<file path="config.mk">
export PLATFORM = asap7
export DESIGN_NAME = regfile_param
export DESIGN_NICKNAME = d
export VERILOG_FILES = /design/src/rtl/regfile_pkg.sv /design/src/rtl/addr_counter.sv /design/src/rtl/regfile_param.sv
export SDC_FILE = /design/constraint.sdc
export NUM_CORES = 1
export LEC_CHECK = 0
export BUFFER_PORTS_ARGS = -buffer_cell BUFx2_ASAP7_75t_R
export CAP_MARGIN = 20
export CORE_MARGIN = 0.5
export CORE_UTILIZATION = 40
export CORNER = WC
export CTS_CLUSTER_SIZE = 10
export DETAILED_ROUTE_END_ITERATION = 8
export GPL_TIMING_DRIVEN = 0
export MAX_ROUTING_LAYER = M5
export PLACE_DENSITY = 0.69
export SYNTH_ARGS = -nofsm -noshare
export SYNTH_HDL_FRONTEND = slang
export SYNTH_SLANG_ARGS = --single-unit
</file>
<file path="constraint.sdc">
# times in ps, capacitances in fF
create_clock -name CLK -period 610 [get_ports CLK]
set_input_delay 30.5 -clock CLK [delete_from_list [all_inputs] [get_ports CLK]]
set_output_delay 30.5 -clock CLK [all_outputs]
set_load 2 [all_outputs]
</file>
<file path="src/rtl/regfile_pkg.sv">
// Shared definitions for the parametrised register file.
// Holds the address-step direction encoding and the select range check.
package regfile_pkg;

  // Step direction as driven on ADDR_DEC.
  localparam logic STEP_INC = 1'b0;
  localparam logic STEP_DEC = 1'b1;

  // A select addresses a real register only when it is below the register count.
  function automatic logic sel_valid(input int unsigned sel, input int unsigned count);
    return (sel < count);
  endfunction

endpackage

</file>
<file path="src/rtl/addr_counter.sv">
// One address register: synchronous clear, load, +/-1 step and wrap detect.
// A load in the same cycle as a step wins; the step and its wrap are dropped.
// Optional macro REGFILE_BYPASS_EN: rd_value forwards the value being
// written this cycle instead of the stored value.
import regfile_pkg::*;

module addr_counter #(
  parameter int ADDR_W = 16
) (
  input  logic              CLK,
  input  logic              RST_bar,
  input  logic              load_en,
  input  logic [ADDR_W-1:0] load_data,
  input  logic              step_en,
  input  logic              step_dir,
  output logic [ADDR_W-1:0] rd_value,
  output logic              wrap_pulse
);

  logic [ADDR_W-1:0] count_reg;
  logic [ADDR_W-1:0] count_next;
  logic              wrap_reg;
  logic              wrap_next;

  // Next count and wrap flag; load has priority over step.
  always_comb begin
    count_next = count_reg;
    wrap_next  = 1'b0;
    if (load_en) begin
      count_next = load_data;
    end else if (step_en) begin
      case (step_dir)
        STEP_INC: begin
          count_next = count_reg + ADDR_W'(1);
          wrap_next  = &count_reg;
        end
        STEP_DEC: begin
          count_next = count_reg - ADDR_W'(1);
          wrap_next  = (count_reg == '0);
        end
        default: begin
          count_next = count_reg;
          wrap_next  = 1'b0;
        end
      endcase
    end
  end

  // Count and wrap state; reset overrides any load or step in the same cycle.
  always_ff @(posedge CLK) begin
    if (!RST_bar) begin
      count_reg <= '0;
      wrap_reg  <= 1'b0;
    end else begin
      count_reg <= count_next;
      wrap_reg  <= wrap_next;
    end
  end

`ifdef REGFILE_BYPASS_EN
  assign rd_value = count_next;
`else
  assign rd_value = count_reg;
`endif

  assign wrap_pulse = wrap_reg;

endmodule

</file>
<file path="src/rtl/regfile_param.sv">
// Parametrised register file: N_GP data registers with one write and three
// read ports, plus N_AR address registers with load, +/-1 step, pair load
// from two GP registers, and a registered wrap pulse.
// Optional macro REGFILE_BYPASS_EN: reads forward same-cycle writes, loads
// and steps instead of returning the pre-edge state.
import regfile_pkg::*;

module regfile_param #(
  parameter int DATA_W = 8,
  parameter int ADDR_W = 16,
  parameter int N_GP   = 4,
  parameter int N_AR   = 4,
  parameter int SEL_W  = 3
) (
  input  logic              CLK,
  input  logic              RST_bar,
  input  logic              MAIN_LOAD_bar,
  input  logic [SEL_W-1:0]  MAIN_LOAD_SEL,
  input  logic [DATA_W-1:0] MAIN_in,
  input  logic              MAIN_ASSERT_bar,
  input  logic [SEL_W-1:0]  MAIN_ASSERT_SEL,
  output logic [DATA_W-1:0] MAIN_out,
  output logic              MAIN_OE,
  input  logic              LHS_ASSERT_bar,
  input  logic [SEL_W-1:0]  LHS_ASSERT_SEL,
  output logic [DATA_W-1:0] LHS_out,
  output logic              LHS_OE,
  input  logic              RHS_ASSERT_bar,
  input  logic [SEL_W-1:0]  RHS_ASSERT_SEL,
  output logic [DATA_W-1:0] RHS_out,
  output logic              RHS_OE,
  input  logic              ADDR_LOAD_bar,
  input  logic [SEL_W-1:0]  ADDR_LOAD_SEL,
  input  logic              ADDR_LOAD_PAIR,
  input  logic [ADDR_W-1:0] ADDR_in,
  input  logic              ADDR_INC,
  input  logic [SEL_W-1:0]  ADDR_INC_SEL,
  input  logic              ADDR_DEC,
  input  logic              ADDR_ASSERT_bar,
  input  logic [SEL_W-1:0]  ADDR_ASSERT_SEL,
  output logic [ADDR_W-1:0] ADDR_out,
  output logic              ADDR_OE,
  output logic              ADDR_WRAP
);

  // ---------------- GP registers ----------------
  logic [DATA_W-1:0] gp_reg [N_GP];
  logic [DATA_W-1:0] gp_rd  [N_GP];
  logic [N_GP-1:0]   gp_we;

  // Per-register write decode and read-visible value.
  for (genvar gi = 0; gi < N_GP; gi++) begin : g_gp
    assign gp_we[gi] = !MAIN_LOAD_bar && (MAIN_LOAD_SEL == SEL_W'(gi));
`ifdef REGFILE_BYPASS_EN
    assign gp_rd[gi] = gp_we[gi] ? MAIN_in : gp_reg[gi];
`else
    assign gp_rd[gi] = gp_reg[gi];
`endif
  end

  // GP storage; out-of-range write selects match no register and are dropped.
  always_ff @(posedge CLK) begin
    for (int i = 0; i < N_GP; i++) begin
      if (!RST_bar) begin
        gp_reg[i] <= '0;
      end else if (gp_we[i]) begin
        gp_reg[i] <= MAIN_in;
      end
    end
  end

  // MAIN read port.
  always_comb begin
    MAIN_out = '0;
    MAIN_OE  = 1'b0;
    if (!MAIN_ASSERT_bar && sel_valid(32'(MAIN_ASSERT_SEL), N_GP)) begin
      MAIN_OE = 1'b1;
      for (int i = 0; i < N_GP; i++) begin
        if (MAIN_ASSERT_SEL == SEL_W'(i)) MAIN_out = gp_rd[i];
      end
    end
  end

  // LHS read port.
  always_comb begin
    LHS_out = '0;
    LHS_OE  = 1'b0;
    if (!LHS_ASSERT_bar && sel_valid(32'(LHS_ASSERT_SEL), N_GP)) begin
      LHS_OE = 1'b1;
      for (int i = 0; i < N_GP; i++) begin
        if (LHS_ASSERT_SEL == SEL_W'(i)) LHS_out = gp_rd[i];
      end
    end
  end

  // RHS read port.
  always_comb begin
    RHS_out = '0;
    RHS_OE  = 1'b0;
    if (!RHS_ASSERT_bar && sel_valid(32'(RHS_ASSERT_SEL), N_GP)) begin
      RHS_OE = 1'b1;
      for (int i = 0; i < N_GP; i++) begin
        if (RHS_ASSERT_SEL == SEL_W'(i)) RHS_out = gp_rd[i];
      end
    end
  end

  // ---------------- Pair source ----------------
  // {GP[2k+1], GP[2k]} with k = MAIN_ASSERT_SEL[SEL_W-1:1], always taken
  // from stored (pre-edge) values. Missing registers contribute zero.
  logic [ADDR_W-1:0] pair_word;

  if (ADDR_W == 2 * DATA_W) begin : g_pair
    logic [DATA_W-1:0] pair_lo;
    logic [DATA_W-1:0] pair_hi;

    // Pick the even/odd register of the selected pair.
    always_comb begin
      pair_lo = '0;
      pair_hi = '0;
      for (int i = 0; i < N_GP; i++) begin
        if (SEL_W'(i) == {MAIN_ASSERT_SEL[SEL_W-1:1], 1'b0}) pair_lo = gp_reg[i];
        if (SEL_W'(i) == {MAIN_ASSERT_SEL[SEL_W-1:1], 1'b1}) pair_hi = gp_reg[i];
      end
    end

    assign pair_word = {pair_hi, pair_lo};
  end else begin : g_no_pair
    // Pair load has no meaning unless the address is exactly two data words.
    assign pair_word = '0;
  end

  // ---------------- Address registers ----------------
  logic [ADDR_W-1:0] ar_src;
  logic [ADDR_W-1:0] ar_rd [N_AR];
  logic [N_AR-1:0]   ar_ld;
  logic [N_AR-1:0]   ar_st;
  logic [N_AR-1:0]   ar_wrap;

  assign ar_src = ADDR_LOAD_PAIR ? pair_word : ADDR_in;

  // One counter per address register; out-of-range selects match none.
  for (genvar gi = 0; gi < N_AR; gi++) begin : g_ar
    assign ar_ld[gi] = !ADDR_LOAD_bar && (ADDR_LOAD_SEL == SEL_W'(gi));
    assign ar_st[gi] = ADDR_INC && (ADDR_INC_SEL == SEL_W'(gi));

    addr_counter #(
      .ADDR_W(ADDR_W)
    ) u_ctr (
      .CLK        (CLK),
      .RST_bar    (RST_bar),
      .load_en    (ar_ld[gi]),
      .load_data  (ar_src),
      .step_en    (ar_st[gi]),
      .step_dir   (ADDR_DEC),
      .rd_value   (ar_rd[gi]),
      .wrap_pulse (ar_wrap[gi])
    );
  end

  // Only one register steps per cycle, so at most one wrap bit is set.
  assign ADDR_WRAP = |ar_wrap;

  // ADDR read port.
  always_comb begin
    ADDR_out = '0;
    ADDR_OE  = 1'b0;
    if (!ADDR_ASSERT_bar && sel_valid(32'(ADDR_ASSERT_SEL), N_AR)) begin
      ADDR_OE = 1'b1;
      for (int i = 0; i < N_AR; i++) begin
        if (ADDR_ASSERT_SEL == SEL_W'(i)) ADDR_out = ar_rd[i];
      end
    end
  end

endmodule

</file>
==> results of run 1 <==
cell type report:
type                       instances  area share
timing repair buffer             125     0.05594
inverter                         108     0.02909
clock inverter                     7     0.01298
sequential                       100      0.1790
multi-input combinational        906      0.6250
buffer                           145     0.06731
clock buffer                       9    0.005639
tap                              140     0.02506
worst max-delay path, cell delays in order, from the launching register on:
cell	delay [ps]
DFFHQNx1	82
BUFx2	51
INVx1	42
FAx1	110
AND4x1	79
OA21x2	43
OA31x2	40
XNOR2x2	52
OA222x2	47
NOR2x1	18
per-layer routing:
layer / global-route usage / up-vias / routed length [um]
M1: - / 4824 / -
M2: 0.3055 / 7275 / 1564
M3: 0.2656 / 1158 / 2208
M4: 0.03500 / 107 / 591
M5: 0.02780 / 0 / 116
M6: - / 0 / 0
M7: - / - / 0
Yosys cell counts (17+ instances only):
library cell,n
BUFx2,126
INVx1,107
AO21x1,104
DFFHQNx1,100
OA21x2,77
NAND2x1,67
OAI22x1,67
AND3x1,66
AND4x1,56
XNOR2x2,51
OA211x2,48
NOR2x1,42
AND2x2,37
XOR2x2,33
OR4x1,32
AO22x1,30
OR3x1,25
AND5x1,24
AOI21x1,24
OR5x1,20
BUFx3,17
OR2x2,17
kinds of logic (layout without fill, tap and decap cells):
| group | count (synthesis) | count (layout) | share of synthesized area |
|---|---|---|---|
| AO/OA/AOI/OAI | 411 | 411 | 0.3252 |
| XOR/XNOR | 92 | 92 | 0.1014 |
| adder cells (fa/ha/maj) | 4 | 4 | 0.005567 |
| buffers and inverters | 253 | 394 | 0.1071 |
| flip-flops | 100 | 100 | 0.1988 |
| AND/OR/NAND/NOR | 399 | 399 | 0.2619 |
power breakdown:
part	internal, uW	total (uW)	leakage (uW)	switching, uW
combinational	85.6	174	1.84	86.6
sequential	160	166	0.257	5.34
clock	29.6	98.2	0.0306	68.5
placed cells by master, fill, tap and decap left out, types with 4 or more instances in the layout:
cell	count
FAx1	4
XNOR2x2	51
BUFx3	17
OA22x2	6
NOR2x1	42
AO32x1	14
OA211x2	48
OR2x2	17
NAND2x1	67
OR4x1	32
AO22x1	30
AND4x1	56
DFFHQNx1	100
AOI22x1	5
AO22x2	6
BUFx2	251
AOI21x1	24
AO221x1	5
BUFx4	9
OR5x1	20
INVx1	107
XNOR2x1	8
AND3x1	66
OA21x2	77
AND2x2	37
OAI22x1	67
NOR3x1	9
AND5x1	24
OAI21x1	12
XOR2x2	33
OR3x1	25
NAND3x1	4
AO21x1	104
worst max-delay path by stage:
stage	cells past startpoint	slack [ps]	endpoint
after global routing	9	9	g_ar[0].u_ctr.rd_value[10]$_SDFFE_PN0P_
after global placement	9	45	g_ar[0].u_ctr.rd_value[10]$_SDFFE_PN0P_
after floorplan	9	93	g_ar[0].u_ctr.rd_value[10]$_SDFFE_PN0P_
after CTS	9	29	g_ar[0].u_ctr.rd_value[10]$_SDFFE_PN0P_
after detailed placement	9	37	g_ar[0].u_ctr.rd_value[10]$_SDFFE_PN0P_
final	9	24	g_ar[0].u_ctr.rd_value[10]$_SDFFE_PN0P_
stage by stage:
stage               instances  cell area, um^2  utilization  hold slack [ps]
global route             1540            162.9       0.4522           0.2356
global placement         1497            157.9       0.4383            76.35
finish                   1540            162.9       0.4522           0.9060
detailed placement       1497            157.9       0.4383            76.67
floorplan                1259            146.7            -            43.22
CTS                      1539            162.8       0.4520            1.613
==> impl_metrics.json, run 1 <==
{
  "tns_ps": 0,
  "drv_slew": 0,
  "cts-root-buf": "BUFx4",
  "ys_ff_latch": 100,
  "yosysSeqAreaShare": 0.1988,
  "yosysTopAreaCell": "DFFHQNx1",
  "setup.worst_path.end_class": "flip-flop",
  "nets": 1455,
  "rows": 70,
  "powerDensity_nw_per_um2": 2690,
  "dieArea_um2": 406.0,
  "start_kind": "flip-flop",
  "final_hold_viol_count": 0,
  "critPathMaxFanout": 8,
  "cp-startpoint": "g_ar[0].u_ctr.rd_value[0]$_SDFFE_PN0P_",
  "skew_ps": 10.09,
  "syn_area_per_cell_um2": 0.1165,
  "drcViolationCount": 0,
  "area_growth_pct": 11.06,
  "first_pass_iters": 6,
  "status": "finished, final reports clean",
  "grt_use_total": 0.1696,
  "total_power_uw": 438.1,
  "drtIter0Drc": 410,
  "ant_nets": 0,
  "diodes": 0,
  "syn_area_um2": 146.7,
  "coreArea_um2": 360.3,
  "grt_start_max_net_pins": 21,
  "io_buffers": 98,
  "cts.sinks": 100,
  "grt.overflow.total": 0,
  "cts_tree": "built",
  "rsz0062_at_grt": "no",
  "ctsHoldBuffers": 26,
  "vdd_ir_drop_max_v": 0.001256,
  "cts_resized": 0,
  "largest_reg_flops": 64,
  "grt_pass1_vias": 11620,
  "tightest_slew_ps": 198.3,
  "initial_core_util": 0.4071,
  "gp_congestion": 0.6850,
  "wl_per_cell_um": 2.910,
  "dp_slack_ps": 36.90,
  "yosysTopAreaCellShare": 0.1988,
  "seq_area_um2": 29.16,
  "rr_endpoint": "g_ar[0].u_ctr.rd_value[10]$_SDFFE_PN0P_",
  "path_clk_slew_ps": 57,
  "crit_type": "reg -> reg",
  "finalCritPeriodShare": 0.9604,
  "p_leak_uw": 2.129,
  "hold_depth": 3,
  "multi_input_area_um2": 101.8,
  "cts_made_buffers": 9,
  "clock_latency_ps": 110,
  "postCtsSetupBuffers": 0,
  "crit_arrival_ps": 674,
  "fp.dieH_um": 20.15,
  "clock.fmax_mhz": 1707,
  "hold-path-endpoint": "g_ar[0].u_ctr.rd_value[9]$_SDFFE_PN0P_",
  "syn_inst": 1259,
  "drt-total-wl_mm": 4.481,
  "rrSetupSlack_ps": 24,
  "num-fill-cells": 1829,
  "r2r-start": "g_ar[0].u_ctr.rd_value[0]$_SDFFE_PN0P_",
  "cts_max_level": 3,
  "viasPerCell": 8.678,
  "fin_crit_ps": 585.8,
  "hold_class": "in -> reg",
  "syn_nets": 1319,
  "setup_viol": 0,
  "cts_buffer_depth": 2,
  "hpwl_mm": 3.338,
  "fp.dieW_um": 20.15,
  "maxCapViolations": 0,
  "r2r_cells": 9,
  "yosys_most_used_dff": "DFFHQNx1",
  "async_reset_ff_frac": 0,
  "fin_ws_ps": 24.16,
  "synthTopCellsByArea": "DFFHQNx1 (20%), OAI22x1 (6.7%), BUFx2 (6.3%)",
  "via_count": 13360,
  "relSlewSlack": 0.3803,
  "ys_types": 41,
  "num_io_pins": 101,
  "cp.required_ps": 698,
  "grt_pass1_wl_mm": 6.556,
  "drive_above_1_share": 0.4086,
  "hold_start": "RST_bar",
  "yosysWarnings": 1
}
(Power assumes the default switching activity.)
==> inputs of run 2 (changes only) <==
==> constraint.sdc (replaced) <==
# times in ps, capacitances in fF
create_clock -name CLK -period 610 [get_ports CLK]
set_input_delay 61 -clock CLK [delete_from_list [all_inputs] [get_ports CLK]]
set_output_delay 61 -clock CLK [all_outputs]
set_load 2 [all_outputs]
==> run 2 against run 1 <==
Compared with the run above:
- core utilization decreased by 0.28 points
- routed wire length fell by 0.40%
- die area unchanged
- first-iteration DRC count is 6.3% lower
- cell area decreased by 0.63%
- via count fell by 0.66%
==> impl_metrics.json, run 2 (synthesized netlist as in run 1, its figures left out) <==
{
  "crit_family": "compound AO/OA/AOI/OAI gates",
  "rows": 70,
  "skew_ps": 10.19,
  "gp_congestion": 0.6850,
  "fp.dieH_um": 20.15,
  "first_pass_iters": 4,
  "r2r_cells": 9,
  "critPathCapture": "g_ar[0].u_ctr.rd_value[10]$_SDFFE_PN0P_",
  "drtIter0Drc": 384,
  "drv_slew": 0,
  "final_hold_viol_count": 0,
  "setup_viol": 0,
  "status": "finished, final reports clean",
  "final_cell_mix": "BUFx2 (237), INVx1 (107), AO21x1 (104)",
  "layout_commonest_cell": "BUFx2",
  "cts.sinks": 100,
  "ant_nets": 0,
  "maxCapViolations": 0,
  "cts_buffer_depth": 2,
  "num_io_pins": 101,
  "use_m3": 0.2635,
  "hold_class": "in -> reg",
  "diodes": 0,
  "grt_start_max_net_pins": 21,
  "crit_type": "reg -> reg",
  "path_clk_slew_ps": 52,
  "cts_resized": 0,
  "powerDensity_nw_per_um2": 2698,
  "r2r-start": "g_ar[0].u_ctr.rd_value[0]$_SDFFE_PN0P_",
  "area_growth_pct": 10.37,
  "coreArea_um2": 360.3,
  "cts_max_level": 3,
  "num-fill-cells": 1830,
  "drcViolationCount": 0,
  "cts_tree": "built",
  "cp.required_ps": 699,
  "clock_latency_ps": 111,
  "hpwl_mm": 3.338,
  "viasPerCell": 8.700,
  "via_count": 13280,
  "slowest_delay_ps": 109,
  "p_leak_uw": 2.110,
  "drt-total-wl_mm": 4.463,
  "finalCritPeriodShare": 0.9593,
  "rsz0062_at_grt": "no",
  "cts_made_buffers": 9,
  "fin_crit_ps": 585.1,
  "grt_pass1_vias": 11530,
  "largest_reg_flops": 64,
  "final_area_um2": 161.9,
  "setup.worst_path.end_class": "flip-flop",
  "dieArea_um2": 406.0,
  "wl_per_cell_um": 2.925,
  "io_buffers": 98,
  "dpl-instance-area_um2": 157.9,
  "grtUsagem4": 0.03509,
  "tightest_slew_ps": 195.3,
  "start_kind": "flip-flop",
  "grt_pass1_wl_mm": 6.536,
  "crit_cells": 9,
  "crit_arrival_ps": 674,
  "grt_use_total": 0.1692,
  "path_cells": "BUFx2 -> INVx1 -> FAx1 -> AND4x1 -> OA21x2 -> OA31x2 -> XNOR2x2 -> OA222x2 -> NOR2x1",
  "cp_num_buf_inv": 2,
  "postCtsSetupBuffers": 0,
  "busiest_layer": "M2",
  "rrSetupSlack_ps": 25,
  "drive_above_1_share": 0.4026,
  "rr_endpoint": "g_ar[0].u_ctr.rd_value[10]$_SDFFE_PN0P_",
  "relSlewSlack": 0.3898,
  "grt.overflow.total": 0,
  "ctsHoldBuffers": 8,
  "cp-startpoint": "g_ar[0].u_ctr.rd_value[0]$_SDFFE_PN0P_",
  "vdd_ir_drop_max_v": 0.001253,
  "tns_ps": 0,
  "critPathMaxFanout": 8,
  "clock.fmax_mhz": 1709,
  "slowest_stage": "FAx1",
  "gr-usage-m2": 0.3064,
  "initial_core_util": 0.4071,
  "cts-root-buf": "BUFx4",
  "fp.dieW_um": 20.15,
  "nets": 1441
}
==> run 2: cell types whose count changed in the layout (fill, tap and decap cells not counted) <==
cell | before | now
BUFx2 | 251 | 237
==> run 2: final cells by class <==
cell class              count  area (um^2)  area share
multi-input cells         906        101.8      0.6289
clock buffers               9       0.9185    0.005674
plain buffers             145        10.96     0.06773
repair buffers            111        8.092     0.04999
flip-flops and latches    100        29.16      0.1801
inverters                 108        4.739     0.02927
clock inverters             7        2.114     0.01306
well taps                 140        4.082     0.02522
==> run 2: stage by stage <==
step | instances | power (uW) | hold slack, ps | utilization | worst slack, ps
detailed placement | 1497 | 341.6 | 107.2 | 0.4383 | 36.90
floorplan | 1259 | 312.3 | 73.72 | - | 92.68
CTS | 1521 | 434.2 | 2.026 | 0.4483 | 29.29
global placement | 1497 | 340.3 | 106.9 | 0.4383 | 44.80
finish | 1526 | 436.7 | 11.99 | 0.4493 | 24.86
global route | 1526 | 448.0 | 2.914 | 0.4493 | 9.248
==> run 2: how the worst min path moves through the flow <==
stage	startpoint	slack, ps	to	depth (start not counted)
after detailed placement	MAIN_in[2]	107	gp_reg[2][2]$_SDFFCE_PN0P_	2
final	MAIN_in[0]	12	gp_reg[3][0]$_SDFFCE_PN0P_	3
after global routing	MAIN_in[0]	3	gp_reg[2][0]$_SDFFCE_PN0P_	3
after global placement	MAIN_in[0]	107	gp_reg[1][0]$_SDFFCE_PN0P_	2
after floorplan	MAIN_in[0]	74	gp_reg[0][0]$_SDFFCE_PN0P_	1
after CTS	MAIN_in[6]	2	gp_reg[1][6]$_SDFFCE_PN0P_	3
==> run 2: power by group <==
part / leakage, uW / total [uW] / internal (uW) / switching, uW
Clock: 0.0306 / 97.8 / 29.6 / 68.2
Sequential: 0.257 / 166 / 160 / 5.33
Combinational: 1.82 / 173 / 84.9 / 86.2
Total: 2.11 / 437 / 275 / 160
==> run 2: worst reg2reg max path: stages, from the launching register on <==
cell and delay [ps]:
DFFHQNx1 82, BUFx2 51, INVx1 44, FAx1 110, AND4x1 79, OA21x2 43, OA31x2 41, XNOR2x2 52
OA222x2 47, NOR2x1 18
==> run 2: per-layer routing <==
metal  routed length, um  part of all wire  vias to the layer above
M1                     -                 -                     4796
M3                  2173              0.49                     1137
M6                     0                 0                        0
M2                  1574              0.35                     7225
M7                     0                 0                        -
M4                   596              0.13                      118
M5                   118             0.026                        0
==> inputs of run 3 (changes only) <==
- ABC_AREA: not set -> 1
- CORE_UTILIZATION: 40 -> 60
- PLACE_DENSITY: 0.69 -> 0.92
==> run 3 against run 2 <==
Compared with the run above:
- first-iteration DRC count fell by 17%
- core utilization is 22 points higher
- routed wire length shrank 13%
- clock-buffer cell count increased by 2
- cell area fell by 0.81%
- setup slack improved by 94 ps
- die area is 32% lower
- clock power is 4.3% lower
- non-clock buffer count down 88
- area after synthesis rose by 0.26%
- combinational power decreased by 20%
- critical path type unchanged
- critical endpoint is now g_ar[0].u_ctr.rd_value[8]$_SDFFE_PN0P_
==> impl_metrics.json, run 3 <==
{
  "path_clk_slew_ps": 52,
  "synth.most_common_cell": "INVx1",
  "syn_area_um2": 147.1,
  "synth_comb_area_leader": "compound AO/OA/AOI/OAI gates",
  "cts_tree": "built",
  "setup_viol": 0,
  "grt_pass1_vias": 11200,
  "finalCritPeriodShare": 0.8049,
  "synthTopCellsByArea": "DFFHQNx1 (20%), AO22x1 (8.8%), AOI21x1 (7.0%)",
  "wl_per_cell_um": 2.527,
  "grt_pass1_wl_mm": 5.832,
  "coreArea_um2": 240.2,
  "clock_latency_ps": 104,
  "fp.dieW_um": 16.66,
  "postCtsSetupBuffers": 0,
  "grt_use_total": 0.2156,
  "async_reset_ff_frac": 0,
  "drt-total-wl_mm": 3.884,
  "vdd_ir_drop_max_v": 0.001445,
  "path_cells": "INVx1 -> FAx1 -> NOR2x1 -> NAND2x1 -> NAND2x1 -> NAND2x1 -> OAI21x1 -> AOI21x1 -> NAND2x1 -> AOI21x1",
  "total_power_uw": 397.1,
  "ant_nets": 0,
  "grt.overflow.total": 0,
  "largest_reg_flops": 64,
  "crit_arrival_ps": 573,
  "hpwl_mm": 3.099,
  "viasPerCell": 8.083,
  "cts_buffer_depth": 2,
  "io_buffers": 98,
  "hold_ws_ps": 15.80,
  "ys_types": 36,
  "drive_above_1_share": 0.3057,
  "maxCapViolations": 0,
  "cts-root-buf": "BUFx4",
  "synth_compound_area_frac": 0.3797,
  "dpl-instance-area_um2": 157.5,
  "status": "finished, final reports clean",
  "initial_core_util": 0.6123,
  "gp_congestion": 0.7474,
  "area_growth_pct": 9.191,
  "crit_type": "reg -> reg",
  "powerDensity_nw_per_um2": 2473,
  "cpMostUsedCell": "NAND2x1",
  "setup.worst_path.end_class": "flip-flop",
  "dieArea_um2": 277.4,
  "syn_nets": 1361,
  "yosysTopAreaCell": "DFFHQNx1",
  "drv_slew": 0,
  "rows": 57,
  "slowest_delay_ps": 108,
  "tns_ps": 0,
  "fin_crit_ps": 491.0,
  "synthAdderAreaFrac": 0.005552,
  "first_pass_iters": 4,
  "skew_ps": 9.432,
  "yosys_most_used_dff": "DFFHQNx1",
  "hold_class": "in -> reg",
  "tightest_slew_ps": 136.7,
  "syn_inst": 1301,
  "fp.dieH_um": 16.66,
  "clock.fmax_mhz": 2037,
  "drtIter0Drc": 317,
  "drcViolationCount": 0,
  "critPathMaxFanout": 5,
  "start_kind": "flip-flop",
  "yosysTopAreaCellShare": 0.1983,
  "fin_ws_ps": 119.0,
  "yosys.area_share.simple": 0.2378,
  "cp.required_ps": 692,
  "synthTopCellsByCount": "INVx1 (200), NAND2x1 (105), DFFHQNx1 (100)",
  "final_area_um2": 160.6,
  "synth-xor-area-share": 0.07971,
  "num_io_pins": 101,
  "via_count": 12420,
  "final_cell_mix": "INVx1 (200), BUFx2 (156), NAND2x1 (105)",
  "dp_slack_ps": 74.21,
  "final_hold_viol_count": 0,
  "cts.sinks": 100,
  "layout_commonest_cell": "INVx1",
  "slowest_stage": "DFFHQNx1",
  "relSlewSlack": 0.5727,
  "yosysSeqAreaShare": 0.1983,
  "cts_max_level": 3,
  "syn_area_per_cell_um2": 0.1130,
  "diodes": 0,
  "nets": 1478,
  "num-fill-cells": 1184,
  "grt_start_max_net_pins": 19,
  "p_leak_uw": 2.041,
  "yosysWarnings": 1,
  "cts_made_buffers": 9,
  "rsz0062_at_grt": "no",
  "ys_ff_latch": 100
}
run 3: cell count changes in the layout (fill, tap and decap cells not counted), sizes merged, moves of 28 or more:
cell and change:
XNOR2 -28, AO22 +63, OAI21 +60, AND3 -38
OAI22 -32, AND2 +49, AO21 -32, AOI21 +64
INV +96, NAND2 +40, OA211 -48, AND4 -38
NOR2 +46, BUF -86
run 3: area by class of cell:
type | count | area [um^2] | share of cell area
flip-flops and latches | 100 | 29.16 | 0.1816
clock inverters | 5 | 1.225 | 0.007627
repair buffers | 106 | 7.727 | 0.04812
clock buffers | 11 | 1.239 | 0.007718
well taps | 114 | 3.324 | 0.02070
plain buffers | 62 | 5.628 | 0.03505
inverters | 203 | 8.923 | 0.05557
multi-input cells | 936 | 103.3 | 0.6436
run 3: final timing paths:
check / slack, ps / endpoint / startpoint / cells after the start
worst max-delay path: 119 / g_ar[0].u_ctr.rd_value[8]$_SDFFE_PN0P_ / g_ar[0].u_ctr.rd_value[0]$_SDFFE_PN0P_ / 10
worst min-delay path: 16 / gp_reg[3][5]$_SDFFCE_PN0P_ / MAIN_in[5] / 3
worst max register to register: 119 / g_ar[0].u_ctr.rd_value[8]$_SDFFE_PN0P_ / g_ar[0].u_ctr.rd_value[0]$_SDFFE_PN0P_ / 10
worst min register to register: 103 / gp_reg[1][3]$_SDFFCE_PN0P_ / gp_reg[1][3]$_SDFFCE_PN0P_ / 2
run 3: logic make-up (layout without fill, tap and decap cells):
family | after synthesis | in the layout
xor+xnor | 73 | 73
fa+ha+maj | 4 | 4
buf+inv | 265 | 387
simple gates | 381 | 381
flops | 100 | 100
compound gates | 478 | 478
run 3: worst max-delay path: cells and delay by family, from the launching register on:
kind	cells	cell delay, ps
adders and majority gates	1	60
AOI/OAI and AO/OA	3	69
and+or+nand+nor	5	189
DFF	1	108
buffers and inverters	1	43
run 3: per-layer routing:
layer / share of wire / GRT usage / up-vias / wire length [um]
M1: - / - / 4651 / -
M2: 0.31 / 0.3835 / 6585 / 1211
M3: 0.50 / 0.3468 / 1126 / 1927
M4: 0.18 / 0.05443 / 61 / 694
M5: 0.013 / 0.01857 / 0 / 50
M6: 0 / - / 0 / 0
M7: 0 / - / - / 0
run 3: through the flow:
step,std cells,utilization
final,1537,0.6685
after detailed placement,1513,0.6559
after global routing,1537,0.6685
after floorplan,1301,-
after global placement,1513,0.6559
after CTS,1537,0.6685
run 3: what timing repair did:
item,4_1_cts,5_1_grt
hold endpoints to repair,32,0
endpoints found under the setup margin,0,0
gates resized for setup,0,0
hold buffers,8,0
run 3: report_power, final:
| group | switching, uW | internal [uW] |
|---|---|---|
| clock | 59.5 | 34.1 |
| combinational | 79.3 | 56.6 |
| sequential | 6.78 | 159 |
